[src/rtl/core_pkg.sv]
// Shared definitions for the instruction prefetch buffer: default widths,
// fetch FSM states and the occupancy/in-flight counter width.
package core_pkg;

    localparam int          XLEN_DEFAULT     = 32;
    localparam logic [31:0] RESET_PC_DEFAULT = 32'h0000_0000;

    typedef enum logic {
        FETCH = 1'b0,
        DRAIN = 1'b1
    } fetch_state_e;

    // Counters must represent the full range 0..DEPTH inclusive.
    function automatic int cnt_width(input int depth);
        return $clog2(depth) + 1;
    endfunction

endpackage

[src/rtl/if_fifo.sv]
// DEPTH-entry synchronous FIFO of {pc, instr} pairs with push/pop/clear and
// an occupancy count. Storage is not reset; only pointers and count are.
module if_fifo
    import core_pkg::*;
#(
    parameter int XLEN  = XLEN_DEFAULT,
    parameter int DEPTH = 4,
    parameter int CNT_W = cnt_width(DEPTH)
) (
    input  logic             clk,
    input  logic             rst_n,
    input  logic             i_push,
    input  logic             i_pop,
    input  logic             i_clear,
    input  logic [XLEN-1:0]  i_pc,
    input  logic [XLEN-1:0]  i_instr,
    output logic [XLEN-1:0]  o_pc,
    output logic [XLEN-1:0]  o_instr,
    output logic [CNT_W-1:0] o_count
);

    localparam int PTR_W = $clog2(DEPTH);

    logic [XLEN-1:0]  r_pc_mem    [DEPTH];
    logic [XLEN-1:0]  r_instr_mem [DEPTH];
    logic [PTR_W-1:0] r_wr_ptr;
    logic [PTR_W-1:0] r_rd_ptr;
    logic [CNT_W-1:0] r_count;
    logic             w_wr_en;
    logic             w_rd_en;

    // Clear wins over push and pop so a flush always leaves the FIFO empty.
    assign w_wr_en = i_push && !i_clear;
    assign w_rd_en = i_pop && !i_clear && (r_count != '0);

    always_ff @(posedge clk or negedge rst_n) begin
        if (!rst_n) begin
            r_wr_ptr <= '0;
            r_rd_ptr <= '0;
            r_count  <= '0;
        end else if (i_clear) begin
            r_wr_ptr <= '0;
            r_rd_ptr <= '0;
            r_count  <= '0;
        end else begin
            if (w_wr_en) r_wr_ptr <= r_wr_ptr + PTR_W'(1);
            if (w_rd_en) r_rd_ptr <= r_rd_ptr + PTR_W'(1);
            r_count <= r_count + CNT_W'(w_wr_en) - CNT_W'(w_rd_en);
        end
    end

    always_ff @(posedge clk) begin
        if (w_wr_en) begin
            r_pc_mem[r_wr_ptr]    <= i_pc;
            r_instr_mem[r_wr_ptr] <= i_instr;
        end
    end

    assign o_pc    = r_pc_mem[r_rd_ptr];
    assign o_instr = r_instr_mem[r_rd_ptr];
    assign o_count = r_count;

endmodule

[src/rtl/if_prefetch.sv]
// Instruction prefetch buffer: in-order word fetch, DEPTH-entry buffer, flush/drain.
// Optional IF_MISALIGN_CHK_EN adds misalign_err, flagging a flush target with bits[1:0]!=0.
module if_prefetch
    import core_pkg::*;
#(
    parameter int              XLEN     = XLEN_DEFAULT,
    parameter int              DEPTH    = 4,
    parameter logic [XLEN-1:0] RESET_PC = XLEN'(RESET_PC_DEFAULT)
) (
    input  logic            clk,
    input  logic            rst_n,
    output logic            mem_req_valid,
    input  logic            mem_req_ready,
    output logic [XLEN-1:0] mem_req_addr,
    input  logic            mem_rsp_valid,
    input  logic [XLEN-1:0] mem_rsp_data,
    input  logic            flush,
    input  logic [XLEN-1:0] flush_pc,
`ifdef IF_MISALIGN_CHK_EN
    output logic            misalign_err,
`endif
    output logic            instr_valid,
    input  logic            instr_ready,
    output logic [XLEN-1:0] instr_out,
    output logic [XLEN-1:0] addr_instr
);

    localparam int              CNT_W     = cnt_width(DEPTH);
    localparam logic [XLEN-1:0] WORD_MASK = ~XLEN'(3);

    fetch_state_e     r_state;
    fetch_state_e     w_state_nxt;
    logic [XLEN-1:0]  r_pc;
    logic [XLEN-1:0]  r_rsp_pc;
    logic [CNT_W-1:0] r_inflight;
    logic [CNT_W-1:0] r_drop;
    logic             r_req_valid;
    logic [CNT_W-1:0] w_inflight_nxt;
    logic [CNT_W-1:0] w_occ_nxt;
    logic [CNT_W-1:0] w_count;
    logic             w_req_valid_nxt;
    logic             w_accept;
    logic             w_push;
    logic             w_pop;
    logic [XLEN-1:0]  w_flush_pc;
    logic [XLEN-1:0]  w_fifo_pc;
    logic [XLEN-1:0]  w_fifo_instr;
`ifdef IF_MISALIGN_CHK_EN
    logic             r_misalign_err;
`endif

    assign w_accept   = r_req_valid && mem_req_ready;
    assign w_push     = mem_rsp_valid && (r_state == FETCH) && !flush;
    assign w_pop      = instr_valid && instr_ready && !flush;
    assign w_flush_pc = flush_pc & WORD_MASK;

    // Request valid is registered from next-cycle occupancy so every issued
    // request is guaranteed a free FIFO slot when its response returns.
    always_comb begin
        w_inflight_nxt = r_inflight + CNT_W'(w_accept) - CNT_W'(mem_rsp_valid);
        w_occ_nxt      = flush ? '0 : (w_count + CNT_W'(w_push) - CNT_W'(w_pop));
        w_state_nxt    = r_state;
        if (flush) begin
            w_state_nxt = (w_inflight_nxt != '0) ? DRAIN : FETCH;
        end else if ((r_state == DRAIN) && mem_rsp_valid && (r_drop == CNT_W'(1))) begin
            w_state_nxt = FETCH;
        end
        w_req_valid_nxt = (w_state_nxt == FETCH) &&
                          (({1'b0, w_occ_nxt} + {1'b0, w_inflight_nxt}) < (CNT_W+1)'(DEPTH));
    end

    always_ff @(posedge clk or negedge rst_n) begin
        if (!rst_n) begin
            r_state     <= FETCH;
            r_pc        <= RESET_PC;
            r_rsp_pc    <= RESET_PC;
            r_inflight  <= '0;
            r_drop      <= '0;
            r_req_valid <= 1'b0;
`ifdef IF_MISALIGN_CHK_EN
            r_misalign_err <= 1'b0;
`endif
        end else begin
            r_state     <= w_state_nxt;
            r_inflight  <= w_inflight_nxt;
            r_req_valid <= w_req_valid_nxt;
            if (flush) begin
                // Responses are in order, so the next kept response is the flush target.
                r_pc     <= w_flush_pc;
                r_rsp_pc <= w_flush_pc;
                r_drop   <= w_inflight_nxt;
`ifdef IF_MISALIGN_CHK_EN
                r_misalign_err <= (flush_pc[1:0] != 2'b00);
`endif
            end else begin
                if (w_accept) r_pc <= r_pc + XLEN'(4);
                if (w_push) r_rsp_pc <= r_rsp_pc + XLEN'(4);
                if ((r_state == DRAIN) && mem_rsp_valid) r_drop <= r_drop - CNT_W'(1);
            end
        end
    end

    if_fifo #(
        .XLEN  (XLEN),
        .DEPTH (DEPTH),
        .CNT_W (CNT_W)
    ) u_fifo (
        .clk     (clk),
        .rst_n   (rst_n),
        .i_push  (w_push),
        .i_pop   (w_pop),
        .i_clear (flush),
        .i_pc    (r_rsp_pc),
        .i_instr (mem_rsp_data),
        .o_pc    (w_fifo_pc),
        .o_instr (w_fifo_instr),
        .o_count (w_count)
    );

    assign mem_req_valid = r_req_valid;
    assign mem_req_addr  = r_pc;
    assign instr_valid   = (w_count != '0);
    assign instr_out     = instr_valid ? w_fifo_instr : '0;
    assign addr_instr    = instr_valid ? w_fifo_pc : '0;
`ifdef IF_MISALIGN_CHK_EN
    assign misalign_err  = r_misalign_err;
`endif

endmodule

[config.mk]
export PLATFORM = ihp-sg13g2
export DESIGN_NAME = if_prefetch
export DESIGN_NICKNAME = d
export VERILOG_FILES = /design/src/rtl/core_pkg.sv /design/src/rtl/if_fifo.sv /design/src/rtl/if_prefetch.sv
export SDC_FILE = /design/constraint.sdc
export NUM_CORES = 1
export LEC_CHECK = 0
export BUFFER_PORTS_ARGS = -buffer_cell sg13g2_buf_2
export CORE_MARGIN = 30
export CORE_UTILIZATION = 40
export CTS_CLUSTER_SIZE = 6
export DETAILED_ROUTE_END_ITERATION = 10
export GPL_ROUTABILITY_DRIVEN = 1
export GPL_TIMING_DRIVEN = 0
export HOLD_SLACK_MARGIN = 0.15
export SYNTH_ARGS = -nofsm -noshare
export SYNTH_HDL_FRONTEND = slang
export SYNTH_SLANG_ARGS = --single-unit
[constraint.sdc]
create_clock -name clk -period 2.01 [get_ports clk]
set_clock_uncertainty 0.15 [all_clocks]
set_input_delay 0 -clock clk [delete_from_list [all_inputs] [get_ports clk]]
set_output_delay 0 -clock clk [all_outputs]
set_load 0.005 [all_outputs]
==> results.sh, run 1 <==
export IMPL_track_usage_pct=7.31
export IMPL_worst_pin_slew_ns=0.404
export IMPL_vdd_drop_max_uv=8370
export IMPL_cp_top_family="buffers and inverters"
export IMPL_setup_violations=0
export IMPL_port_buffers=158
export IMPL_r2r_end="mem_req_valid"
export IMPL_die_w_um=322
export IMPL_vias_per_cell=5.71
export IMPL_max_cap_viol_count=0
export IMPL_wl_um=58700
export IMPL_crit_type="in2reg"
export IMPL_period_minus_slack_ns=1.96
export IMPL_clockRootBuffer="buf_8"
export IMPL_cts_sinks=323
export IMPL_synth_area_mm2=0.0276
export IMPL_dr_wl_metal4_um=795
export IMPL_cts_clk_slew_worst_paths_ns=0.02
export IMPL_synth_area_per_cell_um2=25.0
export IMPL_die_y_um=322
export IMPL_outcome="complete, no violations"
export IMPL_tap_cells=0
export IMPL_wl_per_cell_um=32.8
export IMPL_path_buf_inv=5
export IMPL_synth_seq_area_share_pct=57.4
export IMPL_cp_start_kind="input pin"
export IMPL_fmax_mhz=509
export IMPL_initial_core_util_pct=40.3
export IMPL_die_area_mm2=0.104
export IMPL_synth_area_leaders="dfrbpq_1, mux2_1, mux4_1"
export IMPL_min_period_over_period_pct=97.7
export IMPL_core_area_mm2=0.0684
export IMPL_synth_top_cell_by_area="dfrbpq_1"
export IMPL_hp_class="reg2reg"
export IMPL_grt_max_degree=9
export IMPL_ant_nets=0
export IMPL_grt_pass1_wl_um=86800
export IMPL_cts_tree="done"
export IMPL_rsz0062_at_grt="no"
export IMPL_clkLatencyLatePin_ns=0.33
export IMPL_critPathSlowestCell="dlygate4sd3_1"
export IMPL_insertedDiodeCount=0
export IMPL_nets=1858
export IMPL_num_rows=69
export IMPL_synth_ff_type="dfrbpq_1"
export IMPL_syn_instance_count=1103
export IMPL_yosysWarnings=1
export IMPL_wl_metal3_um=25900
export IMPL_min_from="u_fifo.r_instr_mem[2][6]"
export IMPL_critPathCaptureType="flop"
export IMPL_cellLeakagePower_nw=2270
export IMPL_numCtsBuffers=63
export IMPL_metal2Wirelength_um=32000
export IMPL_power_density_mw_per_mm2=582
export IMPL_hold_viol=0
export IMPL_drtIter0Drc=401
export IMPL_gp_congestion=0.535
export IMPL_grt_overflow_total=0
export IMPL_pre_cts_slack_ns=-0.0934
export IMPL_ioPinCount=168
export IMPL_instances_no_fill=1789
export IMPL_yosys_cell_types_count=31
export IMPL_htree_levels=3
export IMPL_min_path_cells=1
export IMPL_top_layer_used="Metal4"
export IMPL_slew_headroom_pct=83.9
export IMPL_hold_end="u_fifo.r_instr_mem[2][6]"
export IMPL_critPathMaxFanout=8
export IMPL_fin_ws_ns=0.0472
export IMPL_critPathArrivalTime_ns=1.95
export IMPL_dp_hpwl_um=43800
export IMPL_layout_drive_gt1_share_pct=14.9
export IMPL_area_delta_synth_final_pct=32.2
export IMPL_yosysTopAreaCellShare_pct=57.4
export IMPL_dr_pass1_iters=4
export IMPL_placed_cells=1583
export IMPL_grt_pass1_vias=11300
export IMPL_slew_viol_final=0
export IMPL_cp_required_ns=2.00
export IMPL_synth_commonest_cells="dfrbpq_1, mux2_1, buf_1, and2_1, mux4_1"
export IMPL_antenna_found_initial=0
export IMPL_yosysMostFrequentCell="dfrbpq_1"
export IMPL_cts_path_max_buffers=3
export IMPL_ys_ff_latch=323
export IMPL_reg2reg_setup_slack_ns=0.12
export IMPL_r2r_start="r_state"
export IMPL_drcViolationCount=0
export IMPL_path_cells="dlygate4sd3_1 -> buf_1 -> nor2b_1 -> buf_2 -> buf_1 -> mux2_1 -> a221oi_1 -> buf_2 -> nor3_1 -> or3_1 -> a221oi_1"
export IMPL_drv_fanout=0
export IMPL_critPathMaxStageDelay_ns=0.37
export IMPL_r2r_cells=9
export IMPL_detailroute_via_count=10200
==> worst max-delay path by stage <==
stage                     cells past startpoint               start          endpoint
final                                        11       mem_rsp_valid     mem_req_valid
after global placement                        7        r_rsp_pc[11]      r_rsp_pc[31]
after global routing                          7  u_fifo.r_rd_ptr[0]    addr_instr[24]
after detailed placement                      7  u_fifo.r_rd_ptr[0]    addr_instr[20]
after CTS                                     7  u_fifo.r_rd_ptr[0]     addr_instr[7]
after floorplan                               8       mem_req_valid  mem_req_addr[31]
==> repair_timing <==
item                                    CTS  global route
endpoints found under the hold margin   217             0
hold buffers                            132             0
resized for setup                        14            18
pin swaps                                 0             4
setup buffers                             0             9
endpoints found under the setup margin   51           106
==> routing by layer <==
layer   GRT usage, %  vias to the layer above
Metal1             -                     5369
Metal2          18.0                     4745
Metal3          11.8                       98
Metal4        0.0984                        0
Metal5             0                        -
==> power by group <==
group | switching [mW] | total (mW) | internal [mW]
logic | 1.37 | 3.57 | 2.20
registers | 0.497 | 11.2 | 10.7
clock network | 2.08 | 6.42 | 4.34
total | 3.94 | 21.2 | 17.3
==> cell families (layout without fill, tap and decap cells) <==
group	after synthesis	after routing	share of synthesized area (%)
compound gates	35	35	1.28
xor+xnor	64	64	3.37
buf+inv	115	551	3.09
flops	323	323	57.4
mux	354	354	27.8
other cells	2	252	0.0527
simple gates	210	210	6.98
==> state kept, by name (all words and copies together) (netlist names) <==
register	cells
u_fifo.r_wr_ptr	2
u_fifo.o_count	3
r_inflight	3
r_rsp_pc	30
u_fifo.r_rd_ptr	2
u_fifo.r_instr_mem	128
mem_req_valid	1
mem_req_addr	30
u_fifo.r_pc_mem	120
r_state	1
r_drop	3
==> per-stage QoR <==
step	hold slack, ns	total power, mW	util [%]	area [um2]	setup TNS [ns]
final	0.164	21.2	53.3	36400	0
after global routing	0.171	21.9	53.3	36400	0
after CTS	0.167	21.3	53.1	36300	0
after detailed placement	0.0352	14.7	45.8	31300	-0.613
after global placement	0.0344	14.5	45.1	30800	0
after floorplan	-0.0530	13.5	-	29400	0
==> cells in the final DEF, fill, tap and decap left out <==
cell and instances:
dfrbpq_1 323, mux2_1 292, tiehi 248, buf_2 188, buf_1 137, dlygate4sd3_1 132
and2_1 76, mux4_1 62, buf_16 56, xnor2_1 36, nor2_1 33, nand2_1 30
xor2_1 28, a21oi_1 21, inv_1 17, nand3_1 15, nand4_1 13, buf_8 13
and4_1 9, nor3_1 8, buf_4 8, nand2b_1 6, o21ai_1 6, and3_1 6
nor2b_1 5, a221oi_1 5, tielo 4, nor4_1 3, a21o_1 2, or3_1 2
or2_1 2, nor4_2 2, a22oi_1 1
==> final cells by class <==
| cell class | instances | area, um2 |
|---|---|---|
| buffer | 98 | 760 |
| clock buffer | 65 | 2750 |
| clock inverter | 1 | 5.44 |
| fill | 3563 | 31900 |
| inverter | 16 | 87.1 |
| multi-input combinational | 663 | 10900 |
| sequential | 323 | 15800 |
| tie | 252 | 1830 |
| timing repair buffer | 371 | 4310 |
No activity file was read; power rests on OpenSTA's default activity.
==> inputs of run 2 (changes only) <==
- CORE_UTILIZATION: 40 -> 58
- PLACE_DENSITY: unset -> 0.82
==> run 2 against run 1 <==
  * Via count grew 3.8%
  * Core utilization grew 24 points
  * Cell area shrank 0.22%
  * Fmax grew 2.2%
  * Clock-buffer cell count is the same
  * Non-clock buffer count is the same
  * Largest cell class unchanged
  * Flip-flop and latch count is the same
  * Worst setup slack gained 0.043 ns
  * Largest power group unchanged
  * Critical path type is now reg2reg
  * Worst hold slack is essentially flat
  * Total power is essentially flat
  * First-iteration DRC count grew 48%
==> results.sh, run 2 (synthesis results as in run 1) <==
export IMPL_drcViolationCount=0
export IMPL_instances_no_fill=1789
export IMPL_dr_pass1_iters=5
export IMPL_wl_metal3_um=24600
export IMPL_nets=1858
export IMPL_critPathMaxFanout=6
export IMPL_cp_start_kind="flop"
export IMPL_setup_violations=0
export IMPL_die_area_mm2=0.0773
export IMPL_core_area_mm2=0.0468
export IMPL_place_area_mm2=0.0313
export IMPL_grt_overflow_total=0
export IMPL_hp_class="reg2reg"
export IMPL_min_period_over_period_pct=95.5
export IMPL_ant_nets=0
export IMPL_max_flop_register="u_fifo.r_instr_mem"
export IMPL_layout_drive_gt1_share_pct=14.3
export IMPL_min_from="u_fifo.r_instr_mem[0][6]"
export IMPL_grt_pass1_vias=11300
export IMPL_fin_ws_ns=0.0900
export IMPL_dr_wl_metal4_um=1740
export IMPL_metal2Wirelength_um=31700
export IMPL_insertedDiodeCount=0
export IMPL_stdcell_area_mm2=0.0363
export IMPL_final_cell_mix="dfrbpq_1, mux2_1, tiehi, buf_2, buf_1"
export IMPL_seqPwrFrac_pct=53.0
export IMPL_pre_cts_slack_ns=0.0270
export IMPL_die_y_um=278
export IMPL_layout_commonest_cell="dfrbpq_1"
export IMPL_largest_reg_flops=128
export IMPL_r2r_cells=9
export IMPL_tns_ns=0
export IMPL_cp_top_family="buffers and inverters"
export IMPL_r2r_start="mem_req_valid"
export IMPL_combPwrFrac_pct=16.8
export IMPL_drv_fanout=0
export IMPL_path_buf_inv=4
export IMPL_clkLatencyLatePin_ns=0.33
export IMPL_gp_congestion=0.535
export IMPL_cts_clk_slew_worst_paths_ns=0.02
export IMPL_vias_per_cell=5.92
export IMPL_wl_per_cell_um=32.5
export IMPL_cp_startpoint="mem_req_valid"
export IMPL_final_util_pct=77.6
export IMPL_period_minus_slack_ns=1.92
export IMPL_placed_cells=1583
export IMPL_hold_viol=0
export IMPL_wl_um=58100
export IMPL_port_buffers=158
export IMPL_fmax_mhz=521
export IMPL_ioPinCount=168
export IMPL_slew_headroom_pct=87.3
export IMPL_num_rows=57
export IMPL_rsz0062_at_grt="no"
export IMPL_internal_power_mw=17.2
export IMPL_htree_levels=3
export IMPL_worst_pin_slew_ns=0.318
export IMPL_power_density_mw_per_mm2=583
export IMPL_grt_max_degree=9
export IMPL_antenna_found_initial=0
export IMPL_dp_hpwl_um=41200
export IMPL_slew_viol_final=0
export IMPL_critPathSlowestCell="dlygate4sd3_1"
export IMPL_critPathArrivalTime_ns=1.98
export IMPL_critPathMaxStageDelay_ns=0.39
export IMPL_pwr_share_clk_pct=30.1
export IMPL_min_path_cells=1
export IMPL_outcome="complete, no violations"
export IMPL_crit_type="reg2reg"
export IMPL_cts_path_max_buffers=3
export IMPL_cellLeakagePower_nw=983
export IMPL_crit_top_cell="nand4_1"
export IMPL_cts_sinks=323
export IMPL_reg2reg_setup_slack_ns=0.09
export IMPL_track_usage_pct=9.67
export IMPL_reg_largest_list="u_fifo.r_instr_mem: 128 flops, u_fifo.r_pc_mem: 120 flops"
export IMPL_cp_required_ns=2.07
export IMPL_tap_cells=0
export IMPL_initial_core_util_pct=58.8
export IMPL_die_w_um=278
export IMPL_switching_share_pct=18.6
export IMPL_vdd_drop_max_uv=28000
export IMPL_numCtsBuffers=63
export IMPL_area_delta_synth_final_pct=31.9
export IMPL_path_cells="nand4_1 -> buf_4 -> nor4_2 -> buf_2 -> nand4_1 -> buf_1 -> xnor2_1 -> a21oi_1 -> dlygate4sd3_1"
export IMPL_detailroute_via_count=10600
export IMPL_clockRootBuffer="buf_8"
export IMPL_drtIter0Drc=594
export IMPL_power_switching_mw=3.95
export IMPL_grt_pass1_wl_um=86400
export IMPL_max_cap_viol_count=0
export IMPL_cts_tree="done"
export IMPL_critPathCaptureType="flop"
export IMPL_crit_cells=9
-- run 2: cell count changes in the layout (fill, tap and decap cells not counted) --
cell and delta:
buf_8 -3, buf_1 +12, buf_2 -6, buf_4 -3
-- run 2: per-layer routing --
metal,share of wire [%],track usage [%],vias up
Metal3,42,14.7,237
Metal1,-,-,5365
Metal4,3.0,0.256,0
Metal5,0,0,-
Metal2,55,24.8,4994
-- run 2: power groups by stage --
stage          Clock (mW)  Sequential (mW)  Combinational (mW)
2_1_floorplan           0             11.1                2.41
3_3_place_gp            0             11.2                3.22
3_5_place_dp            0             11.3                3.36
4_1_cts              6.38             11.2                3.56
5_1_grt              6.62             11.3                3.84
6_report             6.38             11.2                3.57
-- run 2: worst paths after layout --
path | to
min reg2reg | u_fifo.r_instr_mem[0][6]
min in group asynchronous | r_rsp_pc[9]
max | mem_req_addr[14]
max in group asynchronous | r_rsp_pc[15]
min | u_fifo.r_instr_mem[0][6]
max reg2reg | mem_req_addr[14]
-- run 2: cell type report --
cell class              count  area [um2]
flip-flops and latches    323       15800
multi-input cells         663       10900
fillers                  1641       10500
repair buffers            370        4220
clock buffers              65        2750
tie cells                 252        1830
plain buffers              99         766
inverters                  16        87.1
clock inverters             1        5.44
-- run 2: timing repair --
action,4_1_cts,5_1_grt
pin swaps,0,2
endpoints found under the hold margin,210,0
setup buffers,0,8
resized for setup,8,10
setup endpoints to repair,40,58
hold buffers,132,0
-- run 2: through the flow --
stage / hold WS, ns / power, mW
floorplan: -0.0530 / 13.5
global placement: 0.0381 / 14.4
detailed placement: 0.0392 / 14.6
CTS: 0.166 / 21.2
global route: 0.171 / 21.8
finish: 0.164 / 21.2
==> inputs of run 3 (changes only) <==
- BUFFER_PORTS_ARGS: -buffer_cell sg13g2_buf_2 -> unset
- CORE_UTILIZATION: 58 -> 60
- DONT_BUFFER_PORTS: unset -> 1
- PLACE_DENSITY: 0.82 -> 0.8
==> run 3 against run 2 <==
  * The flow now finishes with violations (fanout limit)
  * Flip-flop and latch count stayed put
  * Combinational power decreased by 7.0%
  * Critical endpoint is now u_fifo.r_instr_mem[1][2]
  * Non-clock buffer count is 150 lower
  * Fmax fell by 1.9%
==> results.sh, run 3 (synthesis results as in run 1) <==
export IMPL_insertedDiodeCount=0
export IMPL_num_rows=56
export IMPL_cts_clk_slew_worst_paths_ns=0.02
export IMPL_largest_reg_flops=128
export IMPL_outcome="complete, but fails checks"
export IMPL_wl_per_cell_um=34.9
export IMPL_grt_max_degree=76
export IMPL_layout_commonest_cell="dfrbpq_1"
export IMPL_drcViolationCount=0
export IMPL_clkLatencyLatePin_ns=0.33
export IMPL_critPathArrivalTime_ns=2.01
export IMPL_layout_drive_gt1_share_pct=6.04
export IMPL_placed_cells=1412
export IMPL_drv_fanout=1
export IMPL_totalPowerFinal_mw=21.0
export IMPL_grt_pass1_vias=10900
export IMPL_critPathCaptureType="flop"
export IMPL_cts_tree="done"
export IMPL_period_minus_slack_ns=1.96
export IMPL_hold_end="u_fifo.r_pc_mem[3][19]"
export IMPL_tns_ns=0
export IMPL_slew_headroom_pct=83.5
export IMPL_num_fill_cells=1515
export IMPL_critPathMaxFanout=8
export IMPL_nets=1708
export IMPL_cts_sinks=323
export IMPL_area_delta_synth_final_pct=27.8
export IMPL_min_period_over_period_pct=97.3
export IMPL_fmax_mhz=511
export IMPL_hp_class="reg2reg"
export IMPL_grt_overflow_total=0
export IMPL_hold_viol=0
export IMPL_reg2reg_setup_slack_ns=0.06
export IMPL_cp_required_ns=2.07
export IMPL_htree_levels=3
export IMPL_r2r_start="r_rsp_pc[13]"
export IMPL_slew_viol_final=0
export IMPL_gp_congestion=0.538
export IMPL_max_flop_register="u_fifo.r_instr_mem"
export IMPL_cp_start_kind="input pin"
export IMPL_core_area_mm2=0.0452
export IMPL_final_cell_mix="dfrbpq_1, mux2_1, tiehi, dlygate4sd3_1, buf_1"
export IMPL_track_usage_pct=9.72
export IMPL_wl_um=57200
export IMPL_metal2Wirelength_um=31800
export IMPL_drtIter0Drc=528
export IMPL_power_density_mw_per_mm2=595
export IMPL_ant_nets=0
export IMPL_failed_checks="fanout limit"
export IMPL_setup_violations=0
export IMPL_place_area_mm2=0.0298
export IMPL_grt_pass1_wl_um=85100
export IMPL_top_layer_used="Metal4"
export IMPL_vdd_drop_max_uv=6990
export IMPL_ioPinCount=168
export IMPL_die_area_mm2=0.0752
export IMPL_r2r_cells=8
export IMPL_multi_input_area_mm2=0.0109
export IMPL_antenna_found_initial=0
export IMPL_dr_pass1_iters=5
export IMPL_worst_pin_slew_ns=0.414
export IMPL_r2r_end="r_rsp_pc[23]"
export IMPL_instances_no_fill=1639
export IMPL_wl_metal3_um=24300
export IMPL_final_util_pct=77.9
export IMPL_port_buffers=0
export IMPL_detailroute_via_count=10100
export IMPL_min_path_cells=1
export IMPL_cts_path_max_buffers=3
export IMPL_numCtsBuffers=63
export IMPL_min_from="u_fifo.r_pc_mem[3][19]"
export IMPL_cellLeakagePower_nw=949
export IMPL_initial_core_util_pct=60.9
export IMPL_dp_hpwl_um=40000
export IMPL_vias_per_cell=6.14
export IMPL_reg_largest_list="u_fifo.r_instr_mem: 128 flops, u_fifo.r_pc_mem: 120 flops"
export IMPL_rsz0062_at_grt="yes"
export IMPL_clockRootBuffer="buf_8"
export IMPL_tap_cells=0
export IMPL_max_cap_viol_count=0
export IMPL_crit_type="in2reg"
export IMPL_die_y_um=274
export IMPL_regArea_mm2=0.0158
export IMPL_dr_wl_metal4_um=1150
export IMPL_stdcell_area_mm2=0.0352
export IMPL_die_w_um=274
[run 3: final cells by class]
cell class                 instances  area share (%)
buffer                            99            2.19
clock buffer                      65            7.81
clock inverter                     1          0.0155
inverter                          16           0.247
multi-input combinational        663            30.9
sequential                       323            44.9
tie                              252            5.19
timing repair buffer             220            8.71
[run 3: metrics by stage]
stage	hold slack (ns)	setup slack [ns]
2_1_floorplan	-0.0530	0.397
3_3_place_gp	-0.0323	-0.0194
6_report	0.164	0.0538
5_1_grt	0.170	-0.0221
3_5_place_dp	-0.0201	-0.0679
4_1_cts	-0.352	0.00933
[run 3: worst max-delay path by stage]
stage	cells after the start	slack, ns	endpoint	startpoint
6_report	11	0.05	u_fifo.r_instr_mem[1][2]	mem_rsp_valid
5_1_grt	8	-0.02	r_rsp_pc[23]	r_rsp_pc[13]
4_1_cts	8	0.009	r_rsp_pc[16]	r_rsp_pc[7]
3_5_place_dp	8	-0.07	mem_req_addr[31]	mem_req_valid
3_3_place_gp	8	-0.02	mem_req_addr[31]	mem_req_valid
2_1_floorplan	8	0.40	mem_req_addr[31]	mem_req_valid
[run 3: metal layers]
layer / GRT usage (%) / vias to the layer above
Metal3: 14.9 / 185
Metal5: 0 / -
Metal2: 24.8 / 4805
Metal4: 0.237 / 0
Metal1: - / 5070
[run 3: power by group]
part | switching [mW] | total, mW | internal, mW
Combinational | 1.29 | 3.32 | 2.02
Clock | 2.03 | 6.38 | 4.34
Sequential | 0.558 | 11.3 | 10.7
Total | 3.88 | 21.0 | 17.1
[run 3: critical path, cell delays in order]
cell	delay (ns)
dlygate4sd3_1	0.38
buf_1	0.16
nand2b_1	0.08
buf_1	0.17
nor2_1	0.17
nand2_1	0.10
nor2_1	0.08
buf_4	0.16
buf_1	0.14
mux2_1	0.18
dlygate4sd3_1	0.38
[run 3: what timing repair did]
item / 4_1_cts / 5_1_grt
cloned: 0 / 0
endpoints found under the setup margin: 42 / 29
pin swaps: 1 / 2
gates resized for setup: 6 / 12
hold endpoints to repair: 277 / 75
hold buffers: 150 / 2
setup buffers: 1 / 8
